==> config.mk <==
export PLATFORM = asap7
export DESIGN_NAME = registers
export DESIGN_NICKNAME = d
export VERILOG_FILES = /design/src/rtl/registers.sv
export SDC_FILE = /design/constraint.sdc
export NUM_CORES = 1
export LEC_CHECK = 0
export BUFFER_PORTS_ARGS = -buffer_cell BUFx2_ASAP7_75t_R
export CAP_MARGIN = 20
export CORE_AREA = 1.2 1.2 5.3 5.5
export CORNER = WC
export DETAILED_ROUTE_END_ITERATION = 8
export DIE_AREA = 0 0 6.5 6.7
export PLACE_DENSITY = 0.47
export SYNTH_ARGS = -nofsm -noshare
export SYNTH_HDL_FRONTEND = slang
export SYNTH_SLANG_ARGS = --single-unit
==> constraint.sdc <==
# times in ps, capacitances in fF
create_clock -name CLK -period 205 [get_ports CLK]
set_clock_uncertainty 5 [all_clocks]
set_input_delay 10.25 -clock CLK [delete_from_list [all_inputs] [get_ports CLK]]
set_output_delay 10.25 -clock CLK [all_outputs]
set_load 3 [all_outputs]
==> src/rtl/registers.sv <==
// registers: parameterised parallel-load / shift storage element for the MIPS datapath.
// Each rising edge of CLK either captures D (sh=0) or shifts Q left by one (sh=1).
// Q_next exports, combinationally, the value Q will take at the next rising edge.
// Optional build macro: REGISTERS_ROTATE_EN
//   undefined (default): shift is a zero-fill logical left shift, MSB discarded
//   defined            : shift is a left rotate, MSB wraps into the LSB
// Reset is synchronous and active-low; it forces Q_next to zero and has priority.
module registers #(
  parameter int WIDTH = 4
) (
  input  logic             CLK,
  input  logic             RST_N,
  input  logic [WIDTH-1:0] D,
  input  logic             sh,
  output logic [WIDTH-1:0] Q,
  output logic [WIDTH-1:0] Q_next
);

  // Shift-by-one of the stored word; the fill bit depends on the build.
  function automatic logic [WIDTH-1:0] shift_left(input logic [WIDTH-1:0] value);
    logic fill_bit;
`ifdef REGISTERS_ROTATE_EN
    fill_bit = value[WIDTH-1];
`else
    fill_bit = 1'b0;
`endif
    return {value[WIDTH-2:0], fill_bit};
  endfunction

  logic [WIDTH-1:0] q_q;
  logic [WIDTH-1:0] q_d;

  // Next-state selection: reset first, then shift or parallel load.
  always_comb begin
    q_d = '0;
    if (!RST_N) begin
      q_d = '0;
    end else if (sh) begin
      q_d = shift_left(q_q);
    end else begin
      q_d = D;
    end
  end

  // State register: synchronous active-low reset, otherwise update every edge.
  always_ff @(posedge CLK) begin
    if (!RST_N) begin
      q_q <= '0;
    end else begin
      q_q <= q_d;
    end
  end

  assign Q      = q_q;
  assign Q_next = q_d;

endmodule

---- Word-level counts from Yosys, hierarchy flattened ----
Cells that the tools add are included.
storage, ports and cells
  bits in registers ....................... 4
  bits of input ports ..................... 7
  output and inout bits ................... 8
  word-level logic and storage cells ...... 3
cells by class
  muxes and demuxes ....................... 2
operators with widths
  kind     count
  $mux W4  2

---- Logic depth before layout (Yosys ltp) ----
Gate-level depths: netlist of run 1.
  depth in word-level cells ............... 2
  gate-level depth with buffers ........... 3
  mapped depth without buffers ............ 3

---- Worst setup path after synthesis of run 1 ----
OpenSTA, ideal clock, no wires.
  kind .................................... register to register
  start point ............................. reg q_q[0], in the netlist Q[0]
  end point ............................... reg q_q[1], in the netlist Q[1]
  library setup time ...................... 28.2 ps
  arrival ................................. 162.1 ps
  data required time ...................... 171.8 ps
  path slack .............................. 9.7 ps
  cell stages (with the launch flop) ...... 4
  buffers on the path ..................... 0
  period minus slack after synthesis ...... 195.3 ps
  cell sequence ........................... DFFHQNx1 -> INVx2 -> AND2x2 -> OA21x2
on the way
  word-level cells in the longest chain between the ends .. 2
RTL lines
  element                 line  source
  start, declared         30    logic [WIDTH-1:0] q_q;
  start signal, assigned  50    q_q <= q_d;
  $mux W4                 38    end else if (sh) begin
  $mux W4                 36    if (!RST_N) begin
Every way passes these cells.
A chain may end at the register's enable or synchronous reset.

---- Worst setup path in the final report of run 1 ----
  start point ............................. reg q_q[0], in the netlist Q[0]
  end point ............................... out Q_next[1]
on the way
  word-level cells in the longest chain between the ends .. 2
RTL lines
  element        line  source
  $mux W4        38
  $mux W4        36
  end, declared  16    output logic [WIDTH-1:0] Q_next
Every way passes these cells.

==> qor.yml, run 1 <==
rsz0062_at_grt: "true"
syn_to_final_growth_pct: 111.6
synth_xor_area_frac: 0
n_fill_cell: 99
drt_first_pass_iters: 2
synth_fa_ha_area_frac: 0
hp-class: "in2reg"
largest_register_ffs: 4
grt_use_total: 0.02526
ir_worst_vdd_v: 0.001500
routed_wl_um: 72
use_m2: 0.04932
grt_use_m4: 0.03007
critPathLaunchType: "flop"
max-cap-violations: 0
rrSetupSlack_ps: 0.3
hold_path_end: "Q[1]"
io_buffers: 14
route.m3.wl_um: 21
avgSynthCellArea_sq_um: 0.1204
synth_compound_area_frac: 0.2211
ctsLongestPathBuffers: 2
routed_via_density: 3.701
fin_crit_sh: 1.251
synth_area_leader_cell: "DFFHQNx1"
yosys-top-cells-area: "DFFHQNx1 42%, OA21x2 22%, AND2x2 19%"
cts_sinks: 4
yosysTopAreaCellShare: 0.4211
maxSlewViolCount: 0
synth-seq-area-share: 0.4211
dp.cells: 70
io_pins: 15
drc: 0
synth_commonest_cells: "6 x AND2x2, 6 x OA21x2, 4 x DFFHQNx1"
drive_gt1_frac: 0.8511
pre_cts_slack_ps: -1.303
drt-m2-wl_um: 34
htree_num_levels: 1
synthSimpleGateAreaFrac: 0.2526
crit_type: "reg2out"
postRouteAntennaNets: 0
setup_slack_ps: -51.47
worst_pin_slew_ps: 44.23
min_from: "D[1]"
worstPathMaxFanout: 2
grt_max_degree: 9
violations: "setup timing"
end_kind: "output port"
p_leak_uw: 0.09393
p_per_area_nw_per_um2: 8984
cts_buffers: 3
placed_cell_area_sq_um: 4.884
dp_hpwl_um: 54.70
ys_ff_latch: 4
grt_pass1_vias: 296
chipHeight_um: 6.700
path_clk_slew_ps: 15
ys.flop_type: "DFFHQNx1"
clkLatencyLatePin_ps: 51
synth_cell_types: 7
crit_arrival_ps: 241
hold_viol: 0
fin_cells: 77
use_m3: 0.03125
fmax_mhz: 3899
async_reset_ff_frac: 0
placementRows: 15
vias: 285
synth_nets: 30
syn_area_sq_um: 2.770
grt_pass1_wl_um: 126
hold_depth: 3
cts_tree: "done"
postSynthCellCount: 23
utilization: 0.3573
drtIter0Drc: 10
rr_worst_depth: 4
finalPower_uw: 52.66
grt-ovfl-total: 0
die_w_um: 6.500
fin_crit_ps: 256.5
worst_ep_required_time_ps: 190
root_buffer: "BUFx2"
outcome: "finished with violations"
gp_congestion: 0.4664
fin_nets: 56
diodes: 0
initial_core_util: 0.1689
final-setup-viol-count: 6
routed-wl-m4_um: 13
dieArea_sq_um: 43.55
synth_comb_area_leader: "simple AND/OR/NAND/NOR gates"
relSlewSlack: 0.8618
fp.coreArea_sq_um: 16.40
r2r-start: "Q[2]"
final_area_sq_um: 5.861
wl_per_cell_um: 0.9351
grt-busiest-layer: "M2"
rr_endpoint: "Q[3]"
yosys_warnings: 1
-- layer usage --
metal  vias to the layer above  share of wire
M7                           -              0
M6                           0              0
M5                           0          0.042
M4                           9           0.18
M3                          22           0.29
M2                         134           0.47
M1                         120              -
-- where the power goes --
| part | switching (uW) | internal [uW] |
|---|---|---|
| Combinational | 5.83 | 8.47 |
| Sequential | 0.369 | 19.3 |
| Clock | 7.14 | 11.4 |
| Total | 13.3 | 39.2 |
-- critical path, cell delays in order (launching register included) --
cell and delay (ps):
DFFHQNx1 78, INVx2 14, AND2x2 32, OA21x2 38, BUFx6f 28
-- stage by stage --
| stage | hold slack, ps | TNS (ps) |
|---|---|---|
| CTS | 20.65 | -177.6 |
| finish | 21.69 | -174.9 |
| global route | 18.64 | -239.2 |
| global placement | 39.35 | -3.509 |
| floorplan | 9.124 | 0 |
| detailed placement | 39.30 | -1.596 |
-- layout make-up --
class | count | area [sq um] | area share
multi-input cells | 14 | 1.312 | 0.2239
flip-flops and latches | 4 | 1.166 | 0.1990
clock buffers | 3 | 0.2187 | 0.03731
well taps | 30 | 0.8748 | 0.1493
inverters | 5 | 0.2916 | 0.04975
repair buffers | 21 | 1.997 | 0.3408
-- placed cells by master (no fill, tap or decap) --
cell      instances
AND3x1            2
OA21x2            6
DFFHQNx1          4
INVx2             3
INVx3             1
INVx1             1
BUFx6f            6
AND2x2            6
BUFx2            16
BUFx3             2
-- how the worst max path moves through the flow --
stage | startpoint | endpoint | cells past startpoint
6_report | Q[0] | Q_next[1] | 4
3_5_place_dp | Q[2] | Q_next[3] | 4
2_1_floorplan | Q[0] | Q[1] | 3
5_1_grt | Q[2] | Q_next[3] | 4
3_3_place_gp | Q[2] | Q_next[3] | 4
4_1_cts | Q[0] | Q_next[1] | 4
-- logic make-up (layout without fill, tap and decap cells) --
| logic type | count (synthesis) | in the layout |
|---|---|---|
| and+or+nand+nor | 8 | 8 |
| buffers and inverters | 5 | 29 |
| AOI/OAI and AO/OA | 6 | 6 |
| DFF | 4 | 4 |
-- what timing repair did --
action,CTS,global route
hold buffers,3,0
setup endpoints to repair,6,6
setup buffers,2,4
hold endpoints to repair,2,0
resized for setup,14,2
pin swaps,0,1
Note: power is estimated with default switching activity, not from simulation.
==> inputs of run 2 (changes only) <==
PLACE_DENSITY = not set   (was 0.47)
PLACE_DENSITY_LB_ADDON = 0.3   (was not set)
==> run 2 against run 1 <==
Net effect: the flow still finishes with violations (setup timing); design area grew 2.7%; critical path depth unchanged; final cell count increased by 1.3%; routed wire length is 6.9% lower; core utilization is 0.98 points higher; count of clock-buffer cells in the layout did not move; largest power group unchanged; clock power barely moved; worst hold slack improved by 0.15 ps; worst setup slack gained 1.3 ps.
==> qor.yml, run 2 (synthesis gave the netlist of run 1 again) <==
critPathLaunchType: "flop"
crit_type: "reg2out"
ctsLongestPathBuffers: 2
layout_commonest_cell: "BUFx2"
layout_common_cells: "15 x BUFx2, 6 x OA21x2, 6 x BUFx6f"
ir_worst_vdd_v: 0.002287
dieArea_sq_um: 43.55
violations: "setup timing"
chipHeight_um: 6.700
die_w_um: 6.500
max-cap-violations: 0
largest_register_ffs: 4
fmax_mhz: 3920
fin_crit_ps: 255.1
grt-ovfl-total: 0
grt_use_total: 0.02169
worstPathMaxFanout: 2
intPower_uw: 39.62
htree_num_levels: 1
fin_crit_sh: 1.245
rsz0062_at_grt: "true"
routed_wl_um: 67
n_fill_cell: 95
hp-class: "in2reg"
root_buffer: "BUFx2"
finalPower_uw: 52.97
worst_ep_required_time_ps: 190
wl_per_cell_um: 0.8590
initial_core_util: 0.1689
clkPwrFrac: 0.349
hold_viol: 0
cts_sinks: 4
grt_pass1_vias: 297
fin_nets: 57
drive_gt1_frac: 0.8542
switchingPower_uw: 13.25
clkLatencyLatePin_ps: 49
regArea_sq_um: 1.166
crit_arrival_ps: 240
dp.cells: 70
syn_to_final_growth_pct: 117.4
fin_cells: 78
outcome: "finished with violations"
relSlewSlack: 0.8638
pre_cts_slack_ps: -0.9178
multi_input_area_sq_um: 1.371
hold_ws_ps: 21.83
dp_hpwl_um: 54.70
fp.coreArea_sq_um: 16.40
maxSlewViolCount: 0
final-setup-viol-count: 6
drc: 0
setup_slack_ps: -50.13
p_per_area_nw_per_um2: 8797
placementRows: 15
seq_power_share: 0.372
grt_pass1_wl_um: 112
postRouteAntennaNets: 0
gp_congestion: 0.4461
switching_share: 0.2502
drtIter0Drc: 2
utilization: 0.3671
drt_first_pass_iters: 2
vias: 278
grt_max_degree: 9
diodes: 0
path_clk_slew_ps: 15
cts_tree: "done"
worst_pin_slew_ps: 43.57
p_leak_uw: 0.09938
io_buffers: 14
cts_buffers: 3
io_pins: 15
routed_via_density: 3.564
end_kind: "output port"
pwr-share-comb: 0.279
[run 2: cell types whose count changed in the layout (fill, tap and decap cells not counted), sizes merged]
cell  previous run  this run
BUF             24        25
[run 2: per-layer routing]
metal,vias to the layer above,global-route usage,wire [um]
M1,122,-,-
M2,130,0.03751,26
M3,18,0.03811,27
M4,8,0.01940,8
M5,0,0.01337,5
M6,0,0,0
M7,-,0,0
[run 2: per-stage QoR]
step	instance area, sq um	TNS, ps
after detailed placement	4.884	-1.483
final	6.022	-194.1
after global placement	4.884	-0.8750
after global routing	6.022	-245.7
after floorplan	2.770	0
after CTS	5.861	-173.7
[run 2: what timing repair did]
action	in CTS	in global routing
resized for setup	14	4
setup buffers	3	2
setup endpoints to repair	6	7
hold buffers	3	0
endpoints found under the hold margin	3	0
pin swaps	1	3
[run 2: critical path, cell delays in order (launching register included)]
cell	delay, ps
DFFHQNx1	78
INVx2	15
AND2x2	32
OA21x2	38
BUFx6f	28
[run 2: final timing paths]
| check | from | to | slack [ps] | cells after the start |
|---|---|---|---|---|
| worst max-delay path | Q[2] | Q_next[3] | -50 | 4 |
| worst min-delay path | D[3] | Q[3] | 22 | 3 |
| worst max register to register | Q[2] | Q[3] | 5 | 4 |
| worst min register to register | Q[1] | Q[2] | 125 | 3 |
[run 2: final cells by class]
type	instances	area share
Timing Repair Buffer	22	0.3487
Multi-Input combinational cell	14	0.2276
Sequential cell	4	0.1937
Tap cell	30	0.1453
Inverter	5	0.04843
Clock buffer	3	0.03632
[run 2: power by group through the flow]
stage	logic [uW]	clock network [uW]	registers, uW
finish	14.8	18.5	19.7
detailed placement	11.2	0	20.1
CTS	14.4	18.8	19.7
global placement	11.2	0	20.1
global route	15.6	19.9	19.7
floorplan	6.07	0	20.1
==> inputs of run 3 (changes only) <==
CORE_AREA = 1 1 5.1 5.3   (was 1.2 1.2 5.3 5.5)
DIE_AREA = 0 0 6.1 6.3   (was 0 0 6.5 6.7)
==> run 3 against run 2 <==
Net effect: the flow still finishes with violations (setup timing); critical path type unchanged; first-iteration DRC count unchanged; final cell count down 2.6%; sequential power hardly changed; maximum frequency rose by 0.61%; design area down 3.9%; largest cell class unchanged; die area shrank 12%; largest power group unchanged.
==> qor.yml, run 3 (synthesis gave the netlist of run 1 again) <==
rsz0062_at_grt: "true"
drc: 0
ir_worst_vdd_v: 0.002550
rr_endpoint: "Q[3]"
fin_crit_sh: 1.237
postRouteAntennaNets: 0
p_leak_uw: 0.09299
switchingPower_uw: 12.68
layout_commonest_cell: "BUFx2"
fin_crit_ps: 253.6
drt-m2-wl_um: 25
critPathSlowestCell: "DFFHQNx1"
end_kind: "output port"
routed-wl-m4_um: 9
p_per_area_nw_per_um2: 8951
hold_depth: 2
crit_type: "reg2out"
root_buffer: "BUFx2"
path_buf_inv: 2
cts_buffers: 3
gp_congestion: 0.4729
routed_via_density: 3.421
worst_pin_slew_ps: 42.56
violations: "setup timing"
drt_first_pass_iters: 2
layout_common_cells: "15 x BUFx2, 6 x AND2x2, 6 x OA21x2, 6 x BUFx6f, 4 x DFFHQNx1"
final_area_sq_um: 5.788
grt-ovfl-total: 0
cts_sinks: 4
chipHeight_um: 6.300
placed_cell_area_sq_um: 4.884
htree_num_levels: 1
die_w_um: 6.100
rr_worst_depth: 4
grt_pass1_wl_um: 95
routed_wl_um: 59
critPathLaunchType: "flop"
pwr-share-comb: 0.269
cp_cell_sequence: "INVx2 -> AND2x2 -> OA21x2 -> BUFx6f"
io_pins: 15
cts_tree: "done"
io_buffers: 14
grt_max_degree: 9
fp.coreArea_sq_um: 16.40
grt_use_total: 0.02173
drtIter0Drc: 2
dp_hpwl_um: 51.50
drive_gt1_frac: 0.8478
outcome: "finished with violations"
dieArea_sq_um: 38.43
largest_register_ffs: 4
route.m3.wl_um: 20
setup_slack_ps: -48.59
hp-class: "in2reg"
diodes: 0
maxSlewViolCount: 0
worstPathMaxFanout: 2
min_from: "RST_N"
fin_nets: 55
path_clk_slew_ps: 15
utilization: 0.3529
cp_top_family: "flip-flops"
switching_share: 0.2447
vias: 260
intPower_uw: 39.04
slowest_delay_ps: 77
fmax_mhz: 3943
hold_path_end: "Q[3]"
relSlewSlack: 0.8670
placementRows: 15
clkPwrFrac: 0.351
worst_ep_required_time_ps: 190
syn_to_final_growth_pct: 109.0
grt_pass1_vias: 257
hold_viol: 0
max-cap-violations: 0
crit_arrival_ps: 238
seq_power_share: 0.380
ctsLongestPathBuffers: 2
r2r-start: "Q[2]"
clkLatencyLatePin_ps: 49
initial_core_util: 0.1689
wl_per_cell_um: 0.7763
final-setup-viol-count: 6
crit_path_start: "Q[0]"
rrSetupSlack_ps: 4
## run 3: cell types whose count changed in the layout (fill, tap and decap cells not counted), sizes merged
cell	change
BUF	-2
## run 3: timing repair
action	4_1_cts	5_1_grt
hold buffers	2	0
gates resized for setup	14	0
setup endpoints to repair	6	6
setup buffers	2	1
endpoints found under the hold margin	1	0
## run 3: layout make-up
type / count / area [sq um]
Timing Repair Buffer: 20 / 1.925
Fill cell: 97 / 10.61
Multi-Input combinational cell: 14 / 1.312
Sequential cell: 4 / 1.166
Inverter: 5 / 0.2916
Clock buffer: 3 / 0.2187
Tap cell: 30 / 0.8748
## run 3: power by group through the flow
stage | logic (uW) | registers, uW | clock network [uW]
floorplan | 6.07 | 20.1 | 0
global placement | 11.3 | 20.1 | 0
detailed placement | 11.2 | 20.1 | 0
CTS | 14.0 | 19.7 | 18.5
global route | 14.6 | 19.7 | 20.0
finish | 13.9 | 19.7 | 18.2
## run 3: routing by layer
| layer | global-route usage | vias to the layer above | share of wire |
|---|---|---|---|
| M1 | - | 118 | - |
| M2 | 0.03677 | 117 | 0.42 |
| M3 | 0.03092 | 18 | 0.34 |
| M4 | 0.02638 | 7 | 0.15 |
| M5 | 0.01741 | 0 | 0.068 |
| M6 | 0 | 0 | 0 |
| M7 | 0 | - | 0 |
## run 3: worst max path at each step
stage	end	slack, ps	depth (start not counted)
2_1_floorplan	Q[1]	10	3
3_3_place_gp	Q_next[1]	-2	4
3_5_place_dp	Q_next[1]	-0.6	4
4_1_cts	Q_next[1]	-50	4
5_1_grt	Q_next[1]	-58	4
6_report	Q_next[1]	-49	4
## run 3: through the flow
stage,setup TNS [ps],hold slack [ps],power (uW),setup WS (ps),cells
6_report,-160.4,0.1167,51.81,-48.59,76
5_1_grt,-205.2,0.6803,54.21,-57.64,76
4_1_cts,-169.6,0.08463,52.18,-50.29,75
3_5_place_dp,-0.8636,39.25,31.28,-0.5971,70
3_3_place_gp,-1.906,38.85,31.34,-1.601,70
2_1_floorplan,0,9.124,26.15,9.722,23
